## src/rtl/pipe_stage_reg_pkg.sv

```systemverilog
// Shared definitions for the pipeline boundary register: default widths,
// the bubble instruction and the sticky-flush state encoding.
package pipe_pkg;

  localparam int unsigned INSTR_W = 32;
  localparam int unsigned PC_W    = 32;

  localparam logic [31:0] NOP_INSTR = 32'h0000_0000;

  typedef enum logic {
    RUN  = 1'b0,
    PEND = 1'b1
  } pend_state_e;

endpackage

```

## src/rtl/pipe_stage_reg_if.sv

```systemverilog
// Bundle of the stage's control, fetch-side and decode-side signals.
// master: the side driving fetch data and controls; slave: the stage itself.
interface pipe_stage_reg_if #(
  parameter int unsigned LANES   = 2,
  parameter int unsigned INSTR_W = pipe_pkg::INSTR_W,
  parameter int unsigned PC_W    = pipe_pkg::PC_W,
  parameter int unsigned CNT_W   = 16
);

  logic                     hold;
  logic                     flush;
  logic [LANES-1:0]         lane_kill;
  logic [LANES-1:0]         in_valid;
  logic [LANES*INSTR_W-1:0] in_instr;
  logic [LANES*PC_W-1:0]    in_pc4;
  logic [LANES-1:0]         out_valid;
  logic [LANES*INSTR_W-1:0] out_instr;
  logic [LANES*PC_W-1:0]    out_pc4;
  logic                     flush_pending;
  logic [CNT_W-1:0]         stall_cnt;
  logic [CNT_W-1:0]         flush_cnt;

  modport master (
    output hold, flush, lane_kill, in_valid, in_instr, in_pc4,
    input  out_valid, out_instr, out_pc4, flush_pending, stall_cnt, flush_cnt
  );

  modport slave (
    input  hold, flush, lane_kill, in_valid, in_instr, in_pc4,
    output out_valid, out_instr, out_pc4, flush_pending, stall_cnt, flush_cnt
  );

endinterface

```

## src/rtl/pipe_stage_reg_lane.sv

```systemverilog
// One instruction slot of the boundary register: valid, instruction, PC+4.
// A bubble load clears valid and forces the payload to bubble values.
module pipe_lane_reg #(
  parameter int unsigned INSTR_W = pipe_pkg::INSTR_W,
  parameter int unsigned PC_W    = pipe_pkg::PC_W
) (
  input  logic               clk,
  input  logic               reset,
  input  logic               load_en,
  input  logic               bubble,
  input  logic [INSTR_W-1:0] d_instr,
  input  logic [PC_W-1:0]    d_pc4,
  output logic               q_valid,
  output logic [INSTR_W-1:0] q_instr,
  output logic [PC_W-1:0]    q_pc4
);

  import pipe_pkg::*;

  // Slot register: hold when load_en=0, otherwise load data or a bubble.
  always_ff @(posedge clk or negedge reset) begin
    if (!reset) begin
      q_valid <= 1'b0;
      q_instr <= INSTR_W'(NOP_INSTR);
      q_pc4   <= '0;
    end else if (load_en) begin
      if (bubble) begin
        q_valid <= 1'b0;
        q_instr <= INSTR_W'(NOP_INSTR);
        q_pc4   <= '0;
      end else begin
        q_valid <= 1'b1;
        q_instr <= d_instr;
        q_pc4   <= d_pc4;
      end
    end
  end

endmodule

```

## src/rtl/pipe_stage_reg.sv

```systemverilog
// IF/ID-style multi-lane pipeline boundary register with sticky flush
// (a flush seen during hold is applied on the first un-held edge) and
// per-lane kill. Optional performance counters under PIPE_STAGE_PERF_EN.
module pipe_stage_reg #(
  parameter int unsigned LANES   = 2,
  parameter int unsigned INSTR_W = pipe_pkg::INSTR_W,
  parameter int unsigned PC_W    = pipe_pkg::PC_W,
  parameter int unsigned CNT_W   = 16
) (
  input  logic           clk,
  input  logic           reset,
  pipe_stage_reg_if.slave bus
);

  import pipe_pkg::*;

  pend_state_e state_q, state_d;
  logic        flush_all;

  logic               lane_valid [LANES];
  logic [INSTR_W-1:0] lane_instr [LANES];
  logic [PC_W-1:0]    lane_pc4   [LANES];

  // Pending-flush state register.
  always_ff @(posedge clk or negedge reset) begin
    if (!reset) state_q <= RUN;
    else        state_q <= state_d;
  end

  // Next state and full-flush decode: a direct flush or a remembered one
  // bubbles every lane on the first edge without hold.
  always_comb begin
    state_d   = state_q;
    flush_all = 1'b0;
    unique case (state_q)
      RUN: begin
        if (bus.hold && bus.flush) state_d = PEND;
        else if (!bus.hold && bus.flush) flush_all = 1'b1;
      end
      PEND: begin
        if (!bus.hold) begin
          state_d   = RUN;
          flush_all = 1'b1;
        end
      end
      default: state_d = RUN;
    endcase
  end

  assign bus.flush_pending = (state_q == PEND);

  for (genvar i = 0; i < LANES; i++) begin : g_lane
    pipe_lane_reg #(
      .INSTR_W(INSTR_W),
      .PC_W   (PC_W)
    ) u_lane (
      .clk    (clk),
      .reset  (reset),
      .load_en(!bus.hold),
      .bubble (flush_all | bus.lane_kill[i] | !bus.in_valid[i]),
      .d_instr(bus.in_instr[i*INSTR_W +: INSTR_W]),
      .d_pc4  (bus.in_pc4[i*PC_W +: PC_W]),
      .q_valid(lane_valid[i]),
      .q_instr(lane_instr[i]),
      .q_pc4  (lane_pc4[i])
    );
  end

  // Pack per-lane registers onto the decode-side buses.
  always_comb begin
    bus.out_valid = '0;
    bus.out_instr = '0;
    bus.out_pc4   = '0;
    for (int unsigned i = 0; i < LANES; i++) begin
      bus.out_valid[i]                   = lane_valid[i];
      bus.out_instr[i*INSTR_W +: INSTR_W] = lane_instr[i];
      bus.out_pc4[i*PC_W +: PC_W]         = lane_pc4[i];
    end
  end

`ifdef PIPE_STAGE_PERF_EN
  logic [CNT_W-1:0] stall_q, flush_q;

  // Saturating stall and applied-flush counters.
  always_ff @(posedge clk or negedge reset) begin
    if (!reset) begin
      stall_q <= '0;
      flush_q <= '0;
    end else begin
      if (bus.hold && (stall_q != '1)) stall_q <= stall_q + CNT_W'(1);
      if (flush_all && (flush_q != '1)) flush_q <= flush_q + CNT_W'(1);
    end
  end

  assign bus.stall_cnt = stall_q;
  assign bus.flush_cnt = flush_q;
`else
  assign bus.stall_cnt = CNT_W'(0);
  assign bus.flush_cnt = CNT_W'(0);
`endif

endmodule

```

## src/flat_wrapper.sv

```systemverilog
// flat-port wrapper written by rule: the top's interface ports become plain ports
module pipe_stage_reg_flat import pipe_pkg::*;
#(
  parameter int unsigned LANES   = 2,
  parameter int unsigned INSTR_W = pipe_pkg::INSTR_W,
  parameter int unsigned PC_W    = pipe_pkg::PC_W,
  parameter int unsigned CNT_W   = 16
)
  (clk, reset, bus_hold, bus_flush, bus_lane_kill, bus_in_valid, bus_in_instr, bus_in_pc4, bus_out_valid, bus_out_instr, bus_out_pc4, bus_flush_pending, bus_stall_cnt, bus_flush_cnt);
  pipe_stage_reg_if #(.LANES(LANES), .INSTR_W(INSTR_W), .PC_W(PC_W), .CNT_W(CNT_W)) bus_i ();
  input  logic clk;
  input  logic reset;
  input wire logic [$bits(bus_i.hold)-1:0] bus_hold;
  input wire logic [$bits(bus_i.flush)-1:0] bus_flush;
  input wire logic [$bits(bus_i.lane_kill)-1:0] bus_lane_kill;
  input wire logic [$bits(bus_i.in_valid)-1:0] bus_in_valid;
  input wire logic [$bits(bus_i.in_instr)-1:0] bus_in_instr;
  input wire logic [$bits(bus_i.in_pc4)-1:0] bus_in_pc4;
  output wire logic [$bits(bus_i.out_valid)-1:0] bus_out_valid;
  output wire logic [$bits(bus_i.out_instr)-1:0] bus_out_instr;
  output wire logic [$bits(bus_i.out_pc4)-1:0] bus_out_pc4;
  output wire logic [$bits(bus_i.flush_pending)-1:0] bus_flush_pending;
  output wire logic [$bits(bus_i.stall_cnt)-1:0] bus_stall_cnt;
  output wire logic [$bits(bus_i.flush_cnt)-1:0] bus_flush_cnt;
  assign bus_i.hold = bus_hold;
  assign bus_i.flush = bus_flush;
  assign bus_i.lane_kill = bus_lane_kill;
  assign bus_i.in_valid = bus_in_valid;
  assign bus_i.in_instr = bus_in_instr;
  assign bus_i.in_pc4 = bus_in_pc4;
  assign bus_out_valid = bus_i.out_valid;
  assign bus_out_instr = bus_i.out_instr;
  assign bus_out_pc4 = bus_i.out_pc4;
  assign bus_flush_pending = bus_i.flush_pending;
  assign bus_stall_cnt = bus_i.stall_cnt;
  assign bus_flush_cnt = bus_i.flush_cnt;
  pipe_stage_reg #(.LANES(LANES), .INSTR_W(INSTR_W), .PC_W(PC_W), .CNT_W(CNT_W)) u_core (.clk(clk), .reset(reset), .bus(bus_i));
endmodule
```

## config.mk

```make
export PLATFORM = asap7
export DESIGN_NAME = pipe_stage_reg_flat
export DESIGN_NICKNAME = d
export VERILOG_FILES = /design/src/rtl/pipe_stage_reg_pkg.sv /design/src/rtl/pipe_stage_reg_if.sv /design/src/rtl/pipe_stage_reg_lane.sv /design/src/rtl/pipe_stage_reg.sv /design/src/flat_wrapper.sv
export SDC_FILE = /design/constraint.sdc
export NUM_CORES = 1
export LEC_CHECK = 0
export ABC_AREA = 1
export BUFFER_PORTS_ARGS = -buffer_cell BUFx4_ASAP7_75t_R
export CORE_MARGIN = 0.5
export CORE_UTILIZATION = 44
export CORNER = TC
export CTS_CLUSTER_DIAMETER = 40
export DETAILED_ROUTE_END_ITERATION = 7
export HOLD_SLACK_MARGIN = 6.0
export PLACE_DENSITY = 0.76
export SYNTH_ARGS = -nofsm -noshare
export SYNTH_HDL_FRONTEND = slang
export SYNTH_SLANG_ARGS = --single-unit
```

## constraint.sdc

```tcl
# times in ps, capacitances in fF
create_clock -name clk -period 190 [get_ports clk]
set_input_delay 38 -clock clk [delete_from_list [all_inputs] [get_ports clk]]
set_output_delay 38 -clock clk [all_outputs]
set_load 1 [all_outputs]
```

# Yosys cells after proc, flatten, opt, wreduce, memory -nomap -nowiden
# Cells that the tools add are included.
# Widths: inputs -> output; s select.
classes:
  n_mux: 13
  bitwise_logic: 5
  n_reduce_logical: 5
op_table:
  columns: ["cell", "count"]
  rows:
  - ["$mux 32", 4]
  - ["$mux 1", 7]
  - ["$or 1x1->1", 4]
  - ["$pmux 1 s2", 2]
  - ["$logic_not 1->1", 3]
  - ["$logic_and 1x1->1", 2]
  - ["$not 1->1", 1]
totals:
  ff_bits: 131
  input_bits: 136
  wordCells: 30

# Longest topological paths before layout
# Gate-level depths: netlist (run 1).
depth:
  word_depth: 8
  mapped_depth: 6

# By module
# Synthesis (run 1) repeated with hierarchy kept, for this count alone.
hier_totals:
  hier_cells: 725
  hier_area_um2: 96.213
modules_own_cells:
  columns: ["mod", "instances", "cells_each", "area_per_inst_um2"]
  rows:
  - ["pipe_lane_reg", 2, 340, 46.321]
  - ["pipe_stage_reg", 1, 45, 3.572]

# Worst setup path after synthesis (run 1)
# OpenSTA, ideal clock, no wires.
synth_timing:
  kind: "register -> register"
  from: "register u_core.state_q, in the netlist u_core.bus.flush_pending"
  to: "register u_core.g_lane[1].u_lane.q_instr[0]"
  setup_time_ps: 22.2
  arrival_ps: 162.9
  required_time_ps: 167.8
  slack_ps: 4.9
  stages_incl_launch_ff: 7
  period_less_slack_ps: 185.1
  cell_sequence: "DFFASRHQNx1 > INVx3 > NOR2x2 > NAND3x2 > BUFx12f > BUFx12f > OAI21x1"
synth_via:
  elab_chain_cells: 5
synth_lines:
  columns: ["element", "line_no", "rtl"]
  rows:
  - ["from (decl)", "pipe_stage_reg.sv:17", "pend_state_e state_q, state_d;"]
  - ["from (signal assigned)", "pipe_stage_reg.sv:27", "else state_q <= state_d;"]
  - ["$not 1->1", null, null]
  - ["$pmux 1 s2 *", "pipe_stage_reg.sv:35", "unique case (state_q)"]
  - ["$or 1x1->1 * (2 in series)", "pipe_stage_reg.sv:60", ".bubble (flush_all | bus.lane_kill[i] | !bus.in_valid[i]),"]
  - ["$mux 32 *", "pipe_stage_reg_lane.sv:27", "if (bubble) begin"]
  - ["to (signal assigned)", "pipe_stage_reg_lane.sv:24", "q_instr <= INSTR_W'(NOP_INSTR);"]
  - ["to (signal assigned)", "pipe_stage_reg_lane.sv:29", "q_instr <= INSTR_W'(NOP_INSTR);"]
  - ["to (signal assigned)", "pipe_stage_reg_lane.sv:33", "q_instr <= d_instr;"]
  - ["to (decl)", "pipe_stage_reg_lane.sv:14", "output logic [INSTR_W-1:0] q_instr,"]
# Every way passes the cells marked *; elsewhere a longest branch is shown, timed or not.
# A chain may end at the register's enable or synchronous reset.

# Final worst setup path (run 1)
layout_timing:
  from: "register u_core.state_q, in the netlist u_core.bus.flush_pending"
  to: "register u_core.g_lane[1].u_lane.q_instr[22]"
# Same word-level chain as after synthesis.

==> results of run 1 <==
==> power groups by stage <==
stage               combinational, W  sequential, W  clock (W)
global placement            0.000285       0.000522          0
global route                0.000488       0.000515   0.000873
finish                      0.000470       0.000514   0.000845
floorplan                   0.000152       0.000522          0
CTS                         0.000422       0.000512   0.000844
detailed placement          0.000286       0.000523          0
==> worst min-delay path: stages <==
cell and delay (ps):
BUFx5 23, BUFx6f 24, NAND2x1 17, OAI21x1 8
==> placed cells by master (no fill, tap or decap), types with 3 or more instances in the layout <==
| master | instances |
|---|---|
| BUFx4 | 135 |
| BUFx3 | 192 |
| BUFx4f | 66 |
| INVx2 | 65 |
| TIELOx1 | 32 |
| INVx4 | 3 |
| BUFx10 | 19 |
| BUFx6f | 98 |
| BUFx2 | 262 |
| TIEHIx1 | 131 |
| NAND2x1 | 128 |
| INVx5 | 3 |
| INVx1 | 195 |
| OAI21x1 | 130 |
| DFFASRHQNx1 | 131 |
| INVx3 | 3 |
==> cell type report <==
cell class,instances,area (um2)
Clock buffer,23,4.30
Clock inverter,9,0.831
Fill cell,729,36.7
Inverter,261,12.4
Multi-Input combinational cell,266,27.9
Sequential cell,131,49.7
Tap cell,108,3.15
Tie cell,163,7.13
Timing Repair Buffer,753,72.1
==> final timing paths <==
path / start / end / slack [ps]
max in group asynchronous: reset / u_core.g_lane[1].u_lane.q_pc4[23] / 105
max reg2reg: u_core.bus.flush_pending / u_core.g_lane[1].u_lane.q_instr[22] / -39
min: bus_hold / u_core.g_lane[1].u_lane.q_pc4[3] / 12
max: u_core.bus.flush_pending / u_core.g_lane[1].u_lane.q_instr[22] / -39
min in group asynchronous: reset / u_core.g_lane[1].u_lane.q_pc4[16] / 15
min reg2reg: u_core.g_lane[1].u_lane.q_valid / u_core.g_lane[1].u_lane.q_valid / 73
==> through the flow <==
stage	TNS [ps]	utilization, %	hold WS [ps]
after floorplan	0	-	16.8
after global placement	-27.4	60.4	57.5
after detailed placement	-168	60.4	56.7
after CTS	-6291	78.4	10.9
after global routing	-8939	82.8	8.82
final	-7297	82.8	11.8
==> cells by family after synthesis <==
logic type / after synthesis / share of synthesized area, %
other: 2 / 0.0912
DFF: 131 / 51.8
AOI/OAI and AO/OA: 130 / 15.8
and+or+nand+nor: 134 / 12.8
buffers and inverters: 324 / 19.5
==> what timing repair did <==
item / in CTS / in global routing
endpoints found under the hold margin: 156 / 0
pin swaps: 3 / 4
hold buffers: 260 / 0
endpoints found under the setup margin: 183 / 261
setup buffers: 113 / 81
resized for setup: 201 / 101
gates cloned: 7 / 5
==> flip-flops by register name, summed over array words and instances (netlist names) <==
signal,count
u_core.bus.flush_pending,1
u_core.g_lane.u_lane.q_instr,64
u_core.g_lane.u_lane.q_pc4,64
u_core.g_lane.u_lane.q_valid,2
==> routing by layer <==
metal	share of wire [%]	track usage, %
M2	27	27.0
M3	56	31.9
M4	13	5.90
M5	3.4	3.35
M6	0	0
M7	0	0
==> run_results.csv, run 1 <==
group,metric,value,unit
status,status,"finished with violations",
status,violations,"setup timing",
timing,fin_crit,229,ps
final_layout,num_antenna_cells,0,
detailed_routing,vias_per_cell,5.60,
floorplanning,initial_core_util,44.8,%
power,power_frac_comb,25.7,%
clock_tree,htree_levels,4,
synthesis,yosysMostFrequentCell,"INVx1",
worst_setup_path,path_cells,"INVx3 -> BUFx6f -> NOR2x2 -> BUFx6f -> NAND3x2 -> BUFx6f -> OAI21x1",
placed_design,place_inst,1219,
synthesis,synth_area_per_cell,0.133,um2
grt,grt_pass1_wl,4390,um
power,power.leakage,190,nW
placed_design,place_ws,-6.34,ps
grt,grt-ovfl-total,0,
clock_tree,clk_pin_slew_worst_paths,16,ps
worst_setup_path,cpMaxStageDelayCell,"DFFASRHQNx1",
clock_tree,clockRootBuffer,"BUFx4",
synthesis,syn_inst,721,
clock_tree,cts.sinks,131,
worst_setup_path,crit_arrival,292,ps
floorplanning,fp.dieH,15.8,um
detailed_routing,routedWlPerCell,1.89,um
worst_setup_path,critPathBufInv,4,
power,peakVddDrop,7.01,mV
timing,fin_crit_sh,121,%
synthesis,syn_area,95.9,um2
timing,relSlewSlack,57.7,%
synthesis,yosys_register_bits,131,
flow_run,maxCapViolCount,0,
power,p_seq_share,28.1,%
grt,grt_pass1_vias,9140,
detailed_routing,routed-wl-m4,434,um
timing,hold_viol,0,
detailed_routing,drtIter0Drc,233,
final_layout,fin_cells,1714,
final_layout,final_area,177,um2
floorplanning,die_area,248,um2
clock_tree,clk_latency,83,ps
worst_setup_path,cpPeakStageDelay,65,ps
power,swShare,31.7,%
final_layout,drive_above_1_share,53.4,%
synthesis,synthDistinctLibCells,17,
placed_design,gp_congestion,0.546,
grt,grt_usage,14.1,%
detailed_routing,postRouteAntennaNets,0,
timing,finClkSkew,5.47,ps
detailed_routing,first_pass_iters,3,
final_layout,nets,1729,
power,clockPowerShare,46.2,%
synthesis,async_reset_ff_share,100,%
floorplanning,io_pins,299,
clock_tree,tritoncts,"done",
worst_setup_path,critical_path_peak_fanout,10,
synthesis,synth_top_area_cell,"DFFASRHQNx1",
placed_design,hpwl,1560,um
worst_setup_path,cp.depth,7,
floorplanning,fp.coreArea,214,um2
synthesis,synthFlopType,"DFFASRHQNx1",
placed_design,io_buffer_count,266,
timing,max_clock_freq,4.37,GHz
timing,rsz0062_at_grt,"true",
clock_tree,cts_buffers,17,
synthesis,synth-seq-area-share,51.8,%
detailed_routing,drc,0,
timing,tightestPinTransition,135,ps
grt,grt_max_degree,43,
power,power,0.00183,W
worst_setup_path,path_class,"reg2reg",
power,p_int,0.00125,W
placed_design,place_area,129,um2
synthesis,ys_top_cells_by_count,"INVx1, DFFASRHQNx1, OAI21x1",
timing,postLayoutSetupSlackWorst,-39.1,ps
final_layout,areaGrowthSynthToFinish,85.1,%
worst_setup_path,worst_setup_path_start_kind,"flop",
hold_path,hold_depth,4,
hold_path,hold_class,"in2reg",
timing,setup_violations,261,
synthesis,ys_top_cells_by_area,"DFFASRHQNx1, OAI21x1, INVx1",
synthesis,ys_warn_count,1,
worst_setup_path,path_common_cell,"BUFx6f",
detailed_routing,drt-total-wl,3230,um
power,p_sw,0.000580,W
worst_setup_path,worstSetupEndpointType,"flop",
detailed_routing,vias,9602,
worst_setup_path,cp_top_family,"buffers and inverters",
clock_tree,clockBufferDepth,2,
worst_setup_path,reg2reg_depth,7,
power,p_per_area,10300,nW/um2
detailed_routing,wl_m3,1800,um
synthesis,synth_top_area_share,51.8,%
detailed_routing,wl_m2,886,um
floorplanning,rows,54,
timing,slew_violations,0,
floorplanning,die_w,15.8,um
worst_setup_path,worst_ep_required_time,253,ps
No activity file was read; power rests on OpenSTA's default activity.
==> run 2: changes to the inputs <==
Settings changed: CTS_BUF_LIST from default to BUFx8_ASAP7_75t_R.
==> run 2 against run 1 <==
  * The run still ends with setup timing unresolved
  * Clock skew down 1.4 ps
  * Critical endpoint is now bus_out_pc4[30]
  * Global-route usage down 1.6 points
  * Critical path type is now reg2out
  * Cell count down 8.3%
  * First-iteration DRC count down 28%
  * Worst hold slack better by 4.4 ps
  * Combinational power down 13%
  * Flip-flop and latch count unchanged
==> run_results.csv, run 2 (synthesized netlist as in run 1, its figures left out) <==
group,metric,value,unit
status,status,"finished with violations",
status,violations,"setup timing",
hold_path,hold_path_startpoint,"bus_in_instr[55]",
clock_tree,clk_latency,62,ps
detailed_routing,routedWlPerCell,1.70,um
worst_setup_path,cp.depth,2,
final_layout,drive_above_1_share,48.1,%
power,clockPowerShare,42.9,%
power,power,0.00162,W
final_layout,reg_top3,"u_core.g_lane.u_lane.q_instr x64, u_core.g_lane.u_lane.q_pc4 x64, u_core.g_lane.u_lane.q_valid x2",
detailed_routing,vias_per_cell,5.44,
timing,finClkSkew,4.09,ps
detailed_routing,postRouteAntennaNets,0,
floorplanning,fp.coreArea,214,um2
timing,slew_violations,0,
timing,tightestPinTransition,129,ps
detailed_routing,first_pass_iters,4,
placed_design,place_ws,-6.34,ps
flow_run,maxCapViolCount,0,
power,power.leakage,178,nW
floorplanning,fp.dieH,15.8,um
clock_tree,cts.sinks,131,
clock_tree,clockRootBuffer,"BUFx8",
placed_design,io_buffer_count,266,
floorplanning,initial_core_util,44.8,%
clock_tree,clockBufferDepth,2,
final_layout,nFillCells,864,
placed_design,hpwl,1560,um
clock_tree,tritoncts,"done",
final_layout,seq_area,49.7,um2
floorplanning,io_pins,299,
timing,fin_crit,207,ps
timing,setup_violations,242,
floorplanning,die_w,15.8,um
final_layout,multi_input_area,27.5,um2
clock_tree,clk_pin_slew_worst_paths,18,ps
timing,fin_crit_sh,109,%
timing,hold_viol,0,
grt,grt_pass1_vias,8248,
floorplanning,die_area,248,um2
placed_design,gp_congestion,0.546,
worst_setup_path,cpMaxStageDelayCell,"DFFASRHQNx1",
floorplanning,rows,54,
power,peakVddDrop,7.52,mV
timing,rsz0062_at_grt,"true",
final_layout,layout_common_cells,"INVx1, BUFx3, BUFx4, DFFASRHQNx1, TIEHIx1",
worst_setup_path,r2r_setup_slack,-14,ps
worst_setup_path,critical_path_peak_fanout,2,
timing,max_clock_freq,4.84,GHz
hold_path,hold_class,"in2reg",
grt,grt-ovfl-total,0,
final_layout,final_common_cell,"INVx1",
power,p_per_area,9740,nW/um2
clock_tree,cts_buffers,17,
power,swShare,33.4,%
detailed_routing,drtIter0Drc,168,
worst_setup_path,crit_arrival,169,ps
final_layout,nets,1586,
worst_setup_path,critPathBufInv,2,
worst_setup_path,worstSetupEndpointType,"output pin",
worst_setup_path,path_class,"reg2out",
power,p_int,0.00108,W
final_layout,num_antenna_cells,0,
grt,grt_pass1_wl,3910,um
timing,postLayoutSetupSlackWorst,-16.7,ps
power,p_sw,0.000541,W
worst_setup_path,r2r-end,"u_core.g_lane[1].u_lane.q_pc4[18]",
worst_setup_path,reg2reg_depth,6,
timing,timing.hold.ws,16.2,ps
power,power_frac_comb,25.4,%
detailed_routing,drt-total-wl,2680,um
hold_path,hold_depth,4,
final_layout,areaGrowthSynthToFinish,73.2,%
power,p_seq_share,31.7,%
timing,relSlewSlack,59.7,%
hold_path,min_to,"u_core.g_lane[1].u_lane.q_instr[23]",
worst_setup_path,worst_setup_path_start_kind,"flop",
grt,grt_max_degree,43,
clock_tree,htree_levels,4,
worst_setup_path,worst_ep_required_time,152,ps
worst_setup_path,cp_top_family,"flip-flops",
worst_setup_path,r2r-start,"u_core.bus.flush_pending",
grt,grt_usage,12.5,%
worst_setup_path,cpPeakStageDelay,62,ps
detailed_routing,drc,0,
worst_setup_path,path_cells,"INVx1 -> BUFx4f",
detailed_routing,vias,8547,
-- run 2: layer usage --
| layer | global-route usage [%] | wire length, um | vias up |
|---|---|---|---|
| M7 | 0 | 0 | - |
| M6 | 0 | 0 | 0 |
| M5 | 3.28 | 94 | 0 |
| M4 | 5.93 | 349 | 157 |
| M3 | 26.4 | 1420 | 677 |
| M2 | 25.5 | 811 | 4440 |
| M1 | - | - | 3273 |
-- run 2: timing repair --
| action | 4_1_cts | 5_1_grt |
|---|---|---|
| gates cloned | 5 | 3 |
| endpoints found under the hold margin | 155 | 10 |
| hold buffers | 129 | 1 |
| setup endpoints to repair | 174 | 254 |
| gates resized for setup | 207 | 68 |
| setup buffers | 108 | 75 |
| pin swaps | 0 | 1 |
-- run 2: worst min-delay path: stages --
cell and delay [ps]:
BUFx2 15, BUFx4 24, INVx1 9, OAI21x1 9
-- run 2: worst max path at each step --
stage / slack, ps / start / endpoint
finish: -17 / u_core.g_lane[0].u_lane.q_pc4[30] / bus_out_pc4[30]
global route: -23 / u_core.g_lane[0].u_lane.q_pc4[30] / bus_out_pc4[30]
CTS: -14 / u_core.g_lane[1].u_lane.q_valid / bus_out_valid[1]
detailed placement: -6 / u_core.bus.flush_pending / u_core.g_lane[0].u_lane.q_pc4[20]
global placement: -3 / bus_hold / u_core.g_lane[1].u_lane.q_valid
floorplan: 5 / u_core.bus.flush_pending / u_core.g_lane[1].u_lane.q_instr[0]
-- run 2: through the flow --
step | utilization, % | std cells | TNS, ps | area (um2)
3_3_place_gp | 60.4 | 1219 | -27.4 | 129
5_1_grt | 77.6 | 1571 | -2994 | 166
6_report | 77.6 | 1571 | -1375 | 166
4_1_cts | 73.4 | 1493 | -1016 | 157
2_1_floorplan | - | 882 | 0 | 103
3_5_place_dp | 60.4 | 1219 | -168 | 129
-- run 2: layout make-up --
class	instances	area share [%]
Timing Repair Buffer	612	37.4
Sequential cell	131	29.9
Multi-Input combinational cell	264	16.5
Inverter	261	7.38
Tie cell	163	4.29
Clock buffer	18	1.90
Tap cell	108	1.90
Clock inverter	14	0.658
-- run 2: power by group through the flow --
| stage | registers [W] | logic [W] | clock network [W] |
|---|---|---|---|
| 2_1_floorplan | 0.000522 | 0.000152 | 0 |
| 3_3_place_gp | 0.000522 | 0.000285 | 0 |
| 3_5_place_dp | 0.000523 | 0.000286 | 0 |
| 4_1_cts | 0.000512 | 0.000375 | 0.000693 |
| 5_1_grt | 0.000513 | 0.000429 | 0.000726 |
| 6_report | 0.000513 | 0.000411 | 0.000693 |
==> run 3: changes to the inputs <==
Settings changed: PLACE_DENSITY 0.76 to default, PLACE_DENSITY_LB_ADDON from default to 0.2.
==> run 3 against run 2 <==
  * The flow still finishes with violations (setup timing)
  * Clock power is 1% higher
  * Via count fell by 2.3%
  * Critical path depth increased by 3
  * Sequential share of layout area is 0.14 points higher
  * Critical endpoint is now u_core.g_lane[1].u_lane.q_pc4[28]
  * Largest power group unchanged
  * Highest routed layer unchanged
==> run_results.csv, run 3 (synthesized netlist as in run 1, its figures left out) <==
group,metric,value,unit
detailed_routing,wl_m3,1220,um
timing,setup_violations,252,
clock_tree,clockRootBuffer,"BUFx8",
floorplanning,fp.dieH,15.8,um
worst_setup_path,cpMaxStageDelayCell,"DFFASRHQNx1",
floorplanning,io_pins,299,
detailed_routing,first_pass_iters,4,
grt,grt_pass1_vias,7871,
final_layout,drive_above_1_share,48.1,%
final_layout,reg_top3,"u_core.g_lane.u_lane.q_instr x64, u_core.g_lane.u_lane.q_pc4 x64, u_core.g_lane.u_lane.q_valid x2",
worst_setup_path,cp.depth,5,
detailed_routing,drc,0,
final_layout,final_util,77.2,%
clock_tree,tritoncts,"done",
placed_design,place_area,129,um2
worst_setup_path,cpPeakStageDelay,62,ps
clock_tree,clk_pin_slew_worst_paths,18,ps
final_layout,final_common_cell,"INVx1",
final_layout,nFillCells,957,
worst_setup_path,path_class,"reg2reg",
placed_design,hpwl,1470,um
worst_setup_path,crit_arrival,244,ps
worst_setup_path,worst_ep_required_time,233,ps
final_layout,final_area,165,um2
final_layout,num_antenna_cells,0,
detailed_routing,drtIter0Drc,99,
worst_setup_path,cp_top_family,"flip-flops",
timing,tns,-1211,ps
flow_run,maxCapViolCount,0,
power,p_per_area,9790,nW/um2
detailed_routing,postRouteAntennaNets,0,
detailed_routing,wl_m2,778,um
floorplanning,initial_core_util,44.8,%
status,violations,"setup timing",
worst_setup_path,critical_path_peak_fanout,14,
timing,hold_viol,0,
final_layout,areaGrowthSynthToFinish,72.4,%
floorplanning,die_w,15.8,um
detailed_routing,routedWlPerCell,1.53,um
clock_tree,htree_levels,4,
power,power.leakage,175,nW
hold_path,hold_class,"in2reg",
placed_design,gp_congestion,0.548,
detailed_routing,vias,8348,
grt,grt_max_degree,46,
clock_tree,cts.sinks,131,
timing,max_clock_freq,4.97,GHz
timing,relSlewSlack,56.8,%
worst_setup_path,reg2reg_depth,5,
timing,fin_crit,201,ps
final_layout,nets,1588,
grt,grt_usage,11.1,%
clock_tree,clk_latency,62,ps
timing,fin_crit_sh,106,%
timing,tightestPinTransition,138,ps
floorplanning,die_area,248,um2
detailed_routing,drt-total-wl,2410,um
detailed_routing,routed-wl-m4,303,um
timing,finClkSkew,4.60,ps
final_layout,layout_common_cells,"INVx1, BUFx3, BUFx4, DFFASRHQNx1, TIEHIx1",
hold_path,hold_depth,4,
timing,rsz0062_at_grt,"true",
detailed_routing,top_layer,"M5",
worst_setup_path,critPathBufInv,2,
grt,grt_pass1_wl,3580,um
status,status,"finished with violations",
worst_setup_path,worstSetupEndpointType,"flop",
clock_tree,cts_buffers,17,
detailed_routing,vias_per_cell,5.31,
timing,postLayoutSetupSlackWorst,-11.4,ps
grt,grt-ovfl-total,0,
clock_tree,clockBufferDepth,2,
power,peakVddDrop,5.75,mV
worst_setup_path,worst_setup_path_start_kind,"flop",
floorplanning,rows,54,
floorplanning,fp.coreArea,214,um2
worst_setup_path,path_cells,"INVx3 -> NOR2x2 -> NAND3x2 -> BUFx6f -> OAI21x1",
placed_design,io_buffer_count,266,
timing,slew_violations,0,
-- run 3: changes by cell type in the layout (fill, tap and decap cells not counted), moves of 2 or more --
cell,change
BUFx6f,-3
BUFx12f,-6
BUFx4f,+2
INVx2,-4
BUFx3,+7
-- run 3: worst paths after layout --
kind	start	slack, ps	endpoint
setup / recovery	u_core.bus.flush_pending	-11	u_core.g_lane[1].u_lane.q_pc4[28]
setup reg to reg	u_core.bus.flush_pending	-11	u_core.g_lane[1].u_lane.q_pc4[28]
min in group asynchronous	reset	21	u_core.g_lane[0].u_lane.q_instr[7]
hold / removal	bus_in_instr[55]	15	u_core.g_lane[1].u_lane.q_instr[23]
max in group asynchronous	reset	130	u_core.g_lane[1].u_lane.q_pc4[1]
hold reg to reg	u_core.g_lane[0].u_lane.q_pc4[7]	71	u_core.g_lane[0].u_lane.q_pc4[7]
-- run 3: worst reg2reg max path, stage delays in order (launching register included) --
cell	delay (ps)
DFFASRHQNx1	62
INVx3	14
NOR2x2	23
NAND3x2	28
BUFx6f	35
OAI21x1	20
-- run 3: per-stage QoR --
| stage | total power (W) | hold slack (ps) | setup WS (ps) | cells |
|---|---|---|---|---|
| after CTS | 0.00159 | 15.1 | -11.3 | 1493 |
| after detailed placement | 0.000806 | 54.1 | -7.85 | 1217 |
| after global placement | 0.000805 | 53.6 | -5.73 | 1217 |
| after floorplan | 0.000673 | 16.8 | 4.91 | 882 |
| after global routing | 0.00167 | 12.4 | -19.7 | 1572 |
| final | 0.00162 | 15.3 | -11.4 | 1572 |
-- run 3: layout make-up --
| type | instances | area, um2 | share of cell area, % |
|---|---|---|---|
| Inverter | 261 | 12.2 | 7.39 |
| Clock buffer | 19 | 3.32 | 2.01 |
| Sequential cell | 131 | 49.7 | 30.0 |
| Timing Repair Buffer | 613 | 61.2 | 37.0 |
| Clock inverter | 12 | 1.01 | 0.609 |
| Multi-Input combinational cell | 265 | 27.6 | 16.7 |
| Tap cell | 108 | 3.15 | 1.91 |
| Tie cell | 163 | 7.13 | 4.31 |
-- run 3: timing repair --
item,CTS,global route
gates cloned,4,2
setup buffers,111,77
pin swaps,3,2
gates resized for setup,194,67
hold buffers,130,0
endpoints found under the hold margin,144,0
setup endpoints to repair,168,261
-- run 3: where the power goes --
group	leakage [nW]	internal, W	switching (W)
registers	18.9	0.000503	0.00000967
clock network	5.69	0.000366	0.000336
logic	151	0.000221	0.000183
total	175	0.00109	0.000529
-- run 3: layer usage --
layer	vias up	track usage, %
M5	0	3.13
M3	603	22.6
M2	4309	24.1
M1	3277	-
M4	159	4.94
M7	-	0
M6	0	0
